--- config.mk ---
export PLATFORM = ihp-sg13g2
export DESIGN_NAME = mux2_sel32
export DESIGN_NICKNAME = d
export VERILOG_FILES = /design/src/rtl/datapath_pkg.sv /design/src/rtl/mux2_sel32.sv
export SDC_FILE = /design/constraint.sdc
export NUM_CORES = 1
export LEC_CHECK = 0
export BUFFER_PORTS_ARGS = -buffer_cell sg13g2_buf_2
export CAP_MARGIN = 5
export CORE_UTILIZATION = 30
export DETAILED_ROUTE_END_ITERATION = 8
export HOLD_SLACK_MARGIN = 0.05
export PLACE_DENSITY = 0.55
export SLEW_MARGIN = 15
export SYNTH_ARGS = -nofsm -noshare
export SYNTH_HDL_FRONTEND = slang
export SYNTH_SLANG_ARGS = --single-unit
--- constraint.sdc ---
create_clock -name clk -period 0.8 [get_ports clk]
set_input_delay 0 -clock clk [delete_from_list [all_inputs] [get_ports clk]]
set_output_delay 0 -clock clk [all_outputs]
set_load 0.02 [all_outputs]
--- src/rtl/datapath_pkg.sv ---
// Shared datapath constants: default word width and named mux select encodings.
package datapath_pkg;

  localparam int XLEN = 32;

  localparam logic SEL_A = 1'b0;
  localparam logic SEL_B = 1'b1;

endpackage : datapath_pkg

--- src/rtl/mux2_sel32.sv ---
// Two-input word mux with a zero-latency combinational output and a
// registered copy plus valid flag for pipelined consumers.
module mux2_sel32
  import datapath_pkg::*;
#(
  parameter int               WIDTH     = XLEN,
  parameter logic [WIDTH-1:0] RESET_VAL = '0
) (
  input  logic             clk,
  input  logic             rst,
  input  logic [WIDTH-1:0] a,
  input  logic [WIDTH-1:0] b,
  input  logic             sel,
  input  logic             in_valid,
  output logic [WIDTH-1:0] y,
  output logic [WIDTH-1:0] y_q,
  output logic             y_valid
);

  logic [WIDTH-1:0] w_y;
  logic [WIDTH-1:0] r_y_q;
  logic             r_y_valid;

  // Plain ternary so an unknown select propagates X in simulation
  // rather than being decoded to one side.
  assign w_y = (sel == SEL_B) ? b : a;

  always_ff @(posedge clk) begin
    if (rst) begin
      r_y_q     <= RESET_VAL;
      r_y_valid <= 1'b0;
    end else begin
      r_y_valid <= in_valid;
      if (in_valid) begin
        r_y_q <= w_y;
      end
    end
  end

  assign y       = w_y;
  assign y_q     = r_y_q;
  assign y_valid = r_y_valid;

endmodule : mux2_sel32

==> impl_metrics.sql, run 1 <==
INSERT INTO impl_metrics (metric_group, metric, value, unit) VALUES
('power_and_ir_drop', 'internal_power', '3260', 'uW'),
('drt', 'wl_metal2', '4.18', 'mm'),
('power_and_ir_drop', 'logic_gate_share_of_total_power', '20.4', '%'),
('drt', 'vias', '1508', ''),
('sta', 'worst_hold_slack', '0.158', 'ns'),
('worst_setup_path', 'critPathCaptureType', 'register', ''),
('sta', 'tightest_slew', '0.161', 'ns'),
('worst_setup_path', 'worstSetupStartpoint', 'rst', ''),
('drt', 'detail_route.first_pass.iterations', '3', ''),
('sta', 'post-route-min-period', '0.629', 'ns'),
('worst_setup_path', 'crit_required', '0.90', 'ns'),
('layout', 'layout_commonest_cell', 'buf_2', ''),
('floorplanning', 'die_height', '141', 'um'),
('drt', 'route.metal4.wl', '0', 'um'),
('power_and_ir_drop', 'report.power.total', '4060', 'uW'),
('layout', 'final_layout_size_suffix_gt1_share', '45.6', '%'),
('global_routing', 'grt_overflow_total', '0', ''),
('sta', 'fanout_violations', '0', ''),
('clock_network', 'post-cts-setup-buffer-count', '0', ''),
('floorplanning', 'fp.dieArea', '0.0198', 'sq mm'),
('floorplanning', 'std_cell_rows', '27', ''),
('place', 'dp.final_hpwl', '7.09', 'mm'),
('layout', 'layout_common_cells', '135 x buf_2, 62 x mux2_1, 33 x nor2b_1, 33 x dfrbpq_1, 33 x tiehi', ''),
('sta', 'timing.final.crit_share', '78.7', '%'),
('sta', 'finalWorstSetupSlack', '0.171', 'ns'),
('clock_network', 'h-tree-depth', '3', ''),
('worst_setup_path', 'timing.critical_path.arrival', '0.73', 'ns'),
('worst_setup_path', 'crit_path_max_incr_delay', '0.36', 'ns'),
('layout', 'diodes', '0', ''),
('drt', 'detail_route.drc_violations', '0', ''),
('power_and_ir_drop', 'power.net_switching', '808', 'uW'),
('yosys', 'yosysWarningCount', '1', ''),
('layout', 'area_used_by_multi_input_combinational_logic', '0.00146', 'sq mm'),
('worst_setup_path', 'worstSetupStartpointType', 'primary input', ''),
('place', 'io_buffers', '132', ''),
('clock_network', 'clock_latency', '0.22', 'ns'),
('drt', 'wl_metal3', '4.10', 'mm'),
('yosys', 'ys_seq_elements', '33', ''),
('sta', 'rsz_0062_raised_after_global_routing', 'no', ''),
('power_and_ir_drop', 'power_switching_share', '19.9', '%'),
('sta', 'final.setup.tns', '0', 'ns'),
('worst_setup_path', 'critPathMaxFanout', '8', ''),
('layout', 'synthToLayoutAreaGrowth', '47.8', '%'),
('global_routing', 'number_of_antenna_violations_at_the_first_check_in_global_routing', '0', ''),
('sta', 'finalHoldViolations', '0', ''),
('floorplanning', 'io-pin-count', '133', ''),
('clock_network', 'cts_buffers', '9', ''),
('drt', 'routed_wire_length_per_instance', '25.2', 'um'),
('yosys', 'synthesis.instances', '143', ''),
('sta', 'timing.clock.skew', '0', 'ns'),
('global_routing', 'first_pass_grt_wire_length', '12.2', 'mm'),
('run', 'reported_max_cap_violation_count', '0', ''),
('sta', 'final-setup-viol-count', '0', ''),
('clock_network', 'cts_tree', 'done', ''),
('sta', 'fmax', '1590', 'MHz'),
('global_routing', 'first_global_vias', '1773', ''),
('clock_network', 'root_buffer', 'buf_4', ''),
('worst_setup_path', 'worst-setup-path-type', 'primary input to register', ''),
('yosys', 'synth_sequential_area_ratio', '48.3', '%'),
('floorplanning', 'nWellTaps', '0', ''),
('power_and_ir_drop', 'clkPwrFrac', '20.9', '%'),
('layout', 'final.fill_count', '663', ''),
('floorplanning', 'placeable_area', '0.0107', 'sq mm'),
('clock_network', 'cts_max_path_buffers', '2', ''),
('floorplanning', 'fp.dieW', '141', 'um'),
('drt', 'drt-initial-drc-count', '25', ''),
('global_routing', 'grt_max_degree', '9', ''),
('run_status', 'run_status', 'complete, no violations', ''),
('power_and_ir_drop', 'ir_drop', '0.00546', 'V'),
('hold_path', 'hold_path.startpoint', 'b[31]', ''),
('yosys', 'synth_area_per_cell', '23.4', 'sq um');
final cells by class:
type	count	share of cell area [%]
multi-input combinational	97	29.6
clock buffer	9	2.64
sequential	33	32.7
clock inverter	7	0.770
timing repair buffer	150	29.5
tie	33	4.84
routing by layer:
layer / track usage (%) / vias up / share of wire, %
Metal5: 0 / - / 0
Metal4: 0 / 0 / 0
Metal2: 13.0 / 656 / 51
Metal1: - / 852 / -
Metal3: 10.3 / 0 / 49
repair_timing:
action,in CTS,in global routing
resized for setup,0,0
hold endpoints to repair,3,0
hold buffers,2,0
state kept, by name (all words and copies together) (netlist names):
| signal | flops |
|---|---|
| y_q | 32 |
| y_valid | 1 |
power groups by stage:
| stage | clock, uW | combinational (uW) | sequential [uW] |
|---|---|---|---|
| after detailed placement | 0 | 831 | 2410 |
| final | 849 | 831 | 2380 |
| after floorplan | 0 | 455 | 2460 |
| after global placement | 0 | 831 | 2410 |
| after global routing | 966 | 892 | 2390 |
| after CTS | 882 | 840 | 2390 |
cells by family after synthesis:
kind of cell           count (synthesis)  synth area share (%)
buffers and inverters                 12                  7.80
DFF                                   33                  48.3
muxes                                 64                  34.8
other                                  1                 0.217
and+or+nand+nor                       33                  8.94
worst paths after layout:
check | cells past startpoint | slack, ns | end
setup / recovery | 4 | 0.17 | y_q[4]
setup reg to reg | 2 | 0.29 | y_q[17]
hold / removal | 4 | 0.16 | y_q[31]
hold reg to reg | 2 | 0.39 | y_q[5]
stage by stage:
stage / cells / instance area, sq um / util [%]
after global placement: 311 / 4750 / 44.3
after global routing: 329 / 4950 / 46.1
after detailed placement: 311 / 4750 / 44.3
after floorplan: 175 / 3580 / -
after CTS: 329 / 4950 / 46.1
final: 329 / 4950 / 46.1
worst max-delay path: cells and delay by family:
family	cells	cell delay, ns
buffers and inverters	3	0.65
and+or+nand+nor	1	0.08
cell usage after synthesis:
cell type	n	area (sq um)
mux2_1	62	1120
tiehi	1	7.26
nor2b_1	33	299
buf_2	3	27.2
dfrbpq_1	33	1620
buf_16	4	181
mux2_2	2	39.9
buf_8	1	23.6
buf_1	4	29.0
No activity file was read; power rests on OpenSTA's default activity.
==> run 2: changes to the inputs <==
--- a/config.mk
+++ b/config.mk
@@ -5,12 +5,13 @@
 export SDC_FILE = /design/constraint.sdc
 export NUM_CORES = 1
 export LEC_CHECK = 0
+export ABC_AREA = 1
 export BUFFER_PORTS_ARGS = -buffer_cell sg13g2_buf_2
 export CAP_MARGIN = 5
 export CORE_UTILIZATION = 30
 export DETAILED_ROUTE_END_ITERATION = 8
 export HOLD_SLACK_MARGIN = 0.05
-export PLACE_DENSITY = 0.55
+export PLACE_DENSITY = 0.52
 export SLEW_MARGIN = 15
 export SYNTH_ARGS = -nofsm -noshare
 export SYNTH_HDL_FRONTEND = slang
==> impl_metrics.sql, run 2 <==
INSERT INTO impl_metrics (metric_group, metric, value, unit) VALUES
('yosys', 'largest_family_of_logic_cells_by_synthesized_area', 'simple AND/OR/NAND/NOR gates', ''),
('layout', 'final_layout_size_suffix_gt1_share', '51.6', '%'),
('sta', 'rsz_0062_raised_after_global_routing', 'no', ''),
('global_routing', 'first_global_vias', '2488', ''),
('run', 'reported_max_cap_violation_count', '0', ''),
('layout', 'layout_common_cells', '136 x buf_2, 62 x nand2_2, 61 x nor2b_2, 55 x dlygate4sd3_1, 39 x inv_1', ''),
('sta', 'finalMaxSlewViolations', '0', ''),
('worst_setup_path', 'critPathCaptureType', 'register', ''),
('drt', 'detail_route.drc_violations', '0', ''),
('power_and_ir_drop', 'power.net_switching', '993', 'uW'),
('drt', 'vias', '2317', ''),
('layout', 'synthToLayoutAreaGrowth', '55.7', '%'),
('yosys', 'yosysWarningCount', '1', ''),
('power_and_ir_drop', 'report.power.total', '4370', 'uW'),
('global_routing', 'global_route.usage.total', '6.56', '%'),
('floorplanning', 'std_cell_rows', '31', ''),
('clock_network', 'h-tree-depth', '3', ''),
('clock_network', 'post-cts-setup-buffer-count', '0', ''),
('power_and_ir_drop', 'power.share.sequential', '54.6', '%'),
('yosys', 'synth-compound-area-share', '6.86', '%'),
('clock_network', 'cts_tree', 'done', ''),
('drt', 'detail_route.first_pass.iterations', '4', ''),
('yosys', 'synth_area_per_cell', '15.2', 'sq um'),
('layout', 'layout_commonest_cell', 'buf_2', ''),
('yosys', 'synthesis.instances', '278', ''),
('floorplanning', 'placeable_area', '0.0138', 'sq mm'),
('yosys', 'synth_simple_gate_area_share', '40.9', '%'),
('run_status', 'run_status', 'complete, no violations', ''),
('power_and_ir_drop', 'power_switching_share', '22.7', '%'),
('place', 'dp.final_hpwl', '8.81', 'mm'),
('clock_network', 'root_buffer', 'buf_4', ''),
('global_routing', 'number_of_antenna_violations_at_the_first_check_in_global_routing', '0', ''),
('clock_network', 'clock_sink_count', '33', ''),
('global_routing', 'grt_max_degree', '9', ''),
('power_and_ir_drop', 'leakage_power_of_the_design', '0.501', 'uW'),
('drt', 'wirelength', '11.5', 'mm'),
('clock_network', 'clock_latency', '0.22', 'ns'),
('clock_network', 'postCtsResizedCells', '0', ''),
('global_routing', 'first_pass_grt_wire_length', '17.2', 'mm'),
('sta', 'timing.final.crit_share', '92.4', '%'),
('power_and_ir_drop', 'powerDensity', '664', 'mW/mm^2'),
('yosys', 'ys_seq_elements', '33', ''),
('clock_network', 'clk_pin_slew', '0.04', 'ns'),
('layout', 'diodes', '0', ''),
('power_and_ir_drop', 'logic_gate_share_of_total_power', '25.5', '%'),
('sta', 'post-route-min-period', '0.739', 'ns'),
('sta', 'timing.clock.skew', '0', 'ns'),
('worst_setup_path', 'timing.critical_path.arrival', '0.84', 'ns'),
('drt', 'wl_metal3', '4.60', 'mm'),
('floorplanning', 'starting_utilization_of_the_core_area', '30.6', '%'),
('clock_network', 'cts_max_path_buffers', '2', ''),
('power_and_ir_drop', 'internal_power', '3380', 'uW'),
('yosys', 'count_of_cell_types_in_the_netlist', '16', ''),
('global_routing', 'grt_overflow_total', '0', ''),
('worst_setup_path', 'critPathMaxFanout', '7', ''),
('layout', 'nNetsFinal', '588', ''),
('floorplanning', 'io-pin-count', '133', ''),
('sta', 'worst_hold_slack', '0.0643', 'ns'),
('clock_network', 'cts_buffers', '9', ''),
('worst_setup_path', 'crit_required', '0.90', 'ns'),
('drt', 'ant_nets', '0', ''),
('sta', 'fanout_violations', '0', ''),
('drt', 'routed_wire_length_per_instance', '22.0', 'um'),
('sta', 'fmax', '1350', 'MHz'),
('floorplanning', 'nWellTaps', '0', ''),
('yosys', 'muxShareOfSynthArea', '0', '%'),
('drt', 'route.metal4.wl', '137', 'um'),
('floorplanning', 'fp.dieW', '154', 'um'),
('place', 'io_buffers', '132', ''),
('yosys', 'yosysTopAreaCellShare', '38.2', '%'),
('yosys', 'top_ff_cell_synth', 'dfrbpq_1', ''),
('hold_path', 'timing.hold.worst.class', 'primary input to register', ''),
('sta', 'tightest_slew', '0.241', 'ns'),
('floorplanning', 'fp.dieArea', '0.0236', 'sq mm'),
('yosys', 'synthXorXnorAreaFrac', '0', '%'),
('drt', 'drt-initial-drc-count', '92', ''),
('sta', 'final-setup-viol-count', '0', ''),
('yosys', 'ys_top_cells_by_area', 'dfrbpq_1 38%, nor2b_2 18%, nand2_2 16%', ''),
('yosys', 'synth_top_cell_by_area', 'dfrbpq_1', ''),
('clock_network', 'cts_hold_buf', '53', ''),
('worst_setup_path', 'worstSetupStartpointType', 'primary input', ''),
('sta', 'maxSlewHeadroom', '90.4', '%'),
('power_and_ir_drop', 'ir_drop', '0.00917', 'V'),
('floorplanning', 'die_height', '154', 'um'),
('drt', 'via_per_inst', '4.41', ''),
('place', 'gp_congestion', '0.537', ''),
('yosys', 'synth_sequential_area_ratio', '38.2', '%'),
('yosys', 'synth_most_common_cell', 'nand2_2', ''),
('power_and_ir_drop', 'clkPwrFrac', '19.9', '%'),
('yosys', 'total_standard_cell_area_after_synthesis', '0.00423', 'sq mm'),
('yosys', 'synthTopCellsByCount', '62 x nand2_2, 61 x nor2b_2, 34 x nand2_1, 33 x dfrbpq_1', ''),
('worst_setup_path', 'worst-setup-path-type', 'primary input to register', ''),
('drt', 'wl_metal2', '6.79', 'mm'),
('sta', 'finalHoldViolations', '0', ''),
('layout', 'number_of_flip_flops_in_the_largest_register', '32', '');
-- run 2: cell count changes after synthesis, moves of 5 or more --
cell | previous run | this run
mux2_1 | 62 | 0
nand2_2 | 0 | 62
nor2b_2 | 0 | 61
nand2_1 | 0 | 34
a21oi_1 | 0 | 32
inv_1 | 0 | 32
nor2b_1 | 33 | 3
buf_4 | 0 | 5
-- run 2: final cells by class --
cell class | count | area, sq um
fill | 860 | 7250
timing repair buffer | 216 | 2320
multi-input combinational | 193 | 2020
sequential | 33 | 1620
tie | 33 | 240
inverter | 34 | 220
clock buffer | 9 | 131
clock inverter | 7 | 38.1
-- run 2: path summary, 6_finish.rpt --
kind	startpoint	end	slack, ns	cells after the start
setup / recovery	rst	y_q[12]	0.06	5
hold / removal	a[0]	y_q[0]	0.06	5
setup reg to reg	y_q[21]	y_q[21]	0.26	3
hold reg to reg	y_q[28]	y_q[28]	0.36	3
-- run 2: kinds of logic after synthesis --
| kind of cell | Yosys count |
|---|---|
| AO/OA/AOI/OAI | 32 |
| buffers and inverters | 51 |
| flip-flops | 33 |
| other | 1 |
| AND/OR/NAND/NOR | 161 |
-- run 2: power groups by stage --
stage | Clock [uW] | Sequential [uW] | Combinational (uW)
after CTS | 914 | 2390 | 1120
after global routing | 990 | 2400 | 1210
after global placement | 0 | 2410 | 954
final | 869 | 2390 | 1120
after floorplan | 0 | 2470 | 561
after detailed placement | 0 | 2420 | 955
-- run 2: routing by layer --
layer | up-vias | GRT usage [%] | share of wire [%]
Metal2 | 986 | 17.7 | 59
Metal5 | - | 0 | 0
Metal3 | 21 | 9.54 | 40
Metal4 | 0 | 0 | 1.2
Metal1 | 1310 | - | -
-- run 2: critical path, stage by stage --
cell           delay, ns
dlygate4sd3_1       0.36
buf_2               0.12
buf_1               0.15
a21oi_1             0.09
nor2b_2             0.11
-- run 2: stage by stage --
step	utilization (%)	setup TNS, ns	area (sq um)	std cells	setup WS [ns]
after detailed placement	39.9	-0.250	5520	454	-0.0435
after global placement	39.8	0	5510	453	0.0591
after global routing	47.6	0	6590	525	0.0111
after CTS	47.4	0	6550	523	0.0500
after floorplan	-	0	4460	310	0.258
final	47.6	0	6590	525	0.0610
==> run 3: changes to the inputs <==
==> constraint.sdc (replaced) <==
create_clock -name clk -period 1 [get_ports clk]
set_input_delay 0 -clock clk [delete_from_list [all_inputs] [get_ports clk]]
set_output_delay 0 -clock clk [all_outputs]
set_load 0.1 [all_outputs]
==> impl_metrics.sql, run 3 (same netlist as run 2, synthesis figures left out) <==
INSERT INTO impl_metrics (metric_group, metric, value, unit) VALUES
('sta', 'tightest_slew', '0.253', 'ns'),
('global_routing', 'number_of_antenna_violations_at_the_first_check_in_global_routing', '0', ''),
('sta', 'post-route-min-period', '0.764', 'ns'),
('clock_network', 'root_buffer', 'buf_4', ''),
('worst_setup_path', 'crit_path_top_delay_cell', 'dlygate4sd3_1', ''),
('worst_setup_path', 'crit_path_max_incr_delay', '0.36', 'ns'),
('layout', 'diodes', '0', ''),
('worst_setup_path', 'reg_to_reg_end', 'y_q[9]', ''),
('power_and_ir_drop', 'power_switching_share', '32.0', '%'),
('worst_setup_path', 'worstSetupStartpoint', 'rst', ''),
('hold_path', 'timing.hold.worst.class', 'primary input to register', ''),
('drt', 'route.metal4.wl', '51', 'um'),
('worst_setup_path', 'worst-setup-path-type', 'primary input to register', ''),
('place', 'io_buffers', '132', ''),
('drt', 'ant_nets', '0', ''),
('sta', 'rsz_0062_raised_after_global_routing', 'no', ''),
('floorplanning', 'nWellTaps', '0', ''),
('place', 'gp_congestion', '0.555', ''),
('worst_setup_path', 'setup.reg_to_reg.worst_slack', '0.47', 'ns'),
('layout', 'layout_commonest_cell', 'buf_2', ''),
('drt', 'wl_metal2', '6.15', 'mm'),
('sta', 'finalHoldViolations', '0', ''),
('drt', 'via_per_inst', '4.41', ''),
('drt', 'detail_route.drc_violations', '0', ''),
('sta', 'timing.clock.skew', '0', 'ns'),
('layout', 'postLayoutCellArea', '0.00687', 'sq mm'),
('clock_network', 'clk_pin_slew', '0.04', 'ns'),
('drt', 'wirelength', '10.8', 'mm'),
('hold_path', 'min_delay_worst_endpoint', 'y_q[28]', ''),
('sta', 'timing.final.crit_share', '76.4', '%'),
('drt', 'detail_route.first_pass.iterations', '4', ''),
('drt', 'vias', '2075', ''),
('sta', 'fmax', '1310', 'MHz'),
('worst_setup_path', 'worstSetupStartpointType', 'primary input', ''),
('worst_setup_path', 'timing.rr.start', 'y_q[9]', ''),
('clock_network', 'h-tree-depth', '3', ''),
('hold_path', 'hold_path.startpoint', 'b[28]', ''),
('power_and_ir_drop', 'internal_power', '2900', 'uW'),
('run_status', 'run_status', 'complete, no violations', ''),
('worst_setup_path', 'critPathMaxFanout', '8', ''),
('clock_network', 'postCtsResizedCells', '0', ''),
('drt', 'routed_wire_length_per_instance', '22.9', 'um'),
('global_routing', 'first_global_vias', '2396', ''),
('power_and_ir_drop', 'power.share.sequential', '44.8', '%'),
('clock_network', 'post-cts-setup-buffer-count', '0', ''),
('floorplanning', 'fp.dieArea', '0.0236', 'sq mm'),
('clock_network', 'cts_buffers', '9', ''),
('worst_setup_path', 'critical_path.n_buffers_inverters', '3', ''),
('sta', 'final.setup.tns', '0', 'ns'),
('power_and_ir_drop', 'clkPwrFrac', '16.3', '%'),
('place', 'place_area', '0.00666', 'sq mm'),
('layout', 'nNetsFinal', '533', ''),
('power_and_ir_drop', 'power.net_switching', '1360', 'uW'),
('floorplanning', 'die_height', '154', 'um'),
('sta', 'finalMaxSlewViolations', '0', ''),
('clock_network', 'clock_sink_count', '33', ''),
('layout', 'synthToLayoutAreaGrowth', '62.3', '%'),
('global_routing', 'grt_overflow_total', '0', ''),
('clock_network', 'clock_latency', '0.22', 'ns'),
('sta', 'final-setup-viol-count', '0', ''),
('floorplanning', 'io-pin-count', '133', ''),
('global_routing', 'grt_max_degree', '9', ''),
('place', 'dp.final_hpwl', '9.22', 'mm'),
('hold_path', 'hold_path_depth', '5', ''),
('power_and_ir_drop', 'powerDensity', '621', 'mW/mm^2'),
('floorplanning', 'std_cell_rows', '31', ''),
('worst_setup_path', 'reg2reg_depth', '3', ''),
('worst_setup_path', 'critical_path.cell_chain', 'dlygate4sd3_1 -> buf_2 -> buf_1 -> a21oi_1 -> nor2b_2', ''),
('floorplanning', 'placeable_area', '0.0138', 'sq mm'),
('global_routing', 'global_route.usage.total', '6.37', '%'),
('clock_network', 'cts_max_path_buffers', '2', ''),
('worst_setup_path', 'critPathTopFamily', 'buffers and inverters', ''),
('global_routing', 'first_pass_grt_wire_length', '16.4', 'mm'),
('worst_setup_path', 'crit_required', '1.10', 'ns'),
('sta', 'maxSlewHeadroom', '89.9', '%'),
('clock_network', 'cts_tree', 'done', ''),
('drt', 'wl_metal3', '4.58', 'mm'),
('layout', 'number_of_flip_flops_in_the_largest_register', '32', ''),
('layout', 'layout_common_cells', '103 x buf_2, 62 x nand2_2, 61 x nor2b_2, 39 x inv_1, 34 x nand2_1', ''),
('run', 'reported_max_cap_violation_count', '0', ''),
('floorplanning', 'starting_utilization_of_the_core_area', '30.6', '%'),
('sta', 'fanout_violations', '0', ''),
('power_and_ir_drop', 'leakage_power_of_the_design', '0.501', 'uW'),
('power_and_ir_drop', 'logic_gate_share_of_total_power', '38.9', '%'),
('drt', 'drt-initial-drc-count', '62', ''),
('layout', 'final_layout_size_suffix_gt1_share', '57.4', '%'),
('floorplanning', 'fp.dieW', '154', 'um'),
('power_and_ir_drop', 'ir_drop', '0.0114', 'V'),
('worst_setup_path', 'critPathCaptureType', 'register', ''),
('worst_setup_path', 'timing.critical_path.arrival', '0.87', 'ns');
-- run 3: changes by cell type in the layout (fill, tap and decap cells not counted), sizes merged --
cell / before / now
buf: 170 / 168
dlygate4sd3: 55 / 2
-- run 3: worst min-delay path: cells and delay by family --
kind	cells	cell delay (ns)
buf+inv	1	0.06
simple gates	4	0.21
-- run 3: power groups by stage --
stage	clock, uW	sequential [uW]	combinational, uW
floorplan	0	2240	731
global placement	0	1930	1660
detailed placement	0	1930	1660
CTS	738	1910	1670
global route	799	1910	1730
finish	697	1910	1660
-- run 3: area by class of cell --
class                   instances  area (sq um)
inverters                      34           220
repair buffers                161          2600
clock inverters                 7          38.1
tie cells                      33           240
fillers                       847          6970
clock buffers                   9           131
multi-input cells             193          2020
flip-flops and latches         33          1620
-- run 3: layer usage --
metal	vias up	share of wire, %	global-route usage (%)
Metal4	0	0.47	0
Metal1	1198	-	-
Metal3	7	42	9.85
Metal2	870	57	16.4
Metal5	-	0	0
-- run 3: how the worst max path moves through the flow --
stage | end | cells after the start
2_1_floorplan | y_q[29] | 6
3_3_place_gp | y_q[10] | 7
3_5_place_dp | y_q[12] | 7
4_1_cts | y_q[12] | 5
5_1_grt | y_q[12] | 5
6_report | y_q[12] | 5
-- run 3: through the flow --
stage / power [uW] / worst slack, ns / utilization [%] / std cells / hold slack (ns)
CTS: 4320 / 0.235 / 49.5 / 469 / 0.0564
finish: 4260 / 0.236 / 49.6 / 470 / 0.0708
detailed placement: 3590 / 0.208 / 48.2 / 452 / 0.263
global route: 4440 / 0.175 / 49.6 / 470 / 0.0509
floorplan: 2970 / 0.130 / - / 310 / 0.147
global placement: 3590 / 0.213 / 48.2 / 452 / 0.259
-- run 3: what timing repair did --
| item | CTS | global route |
|---|---|---|
| hold endpoints to repair | 3 | 1 |
| setup endpoints to repair | 0 | 0 |
| hold buffers | 1 | 1 |
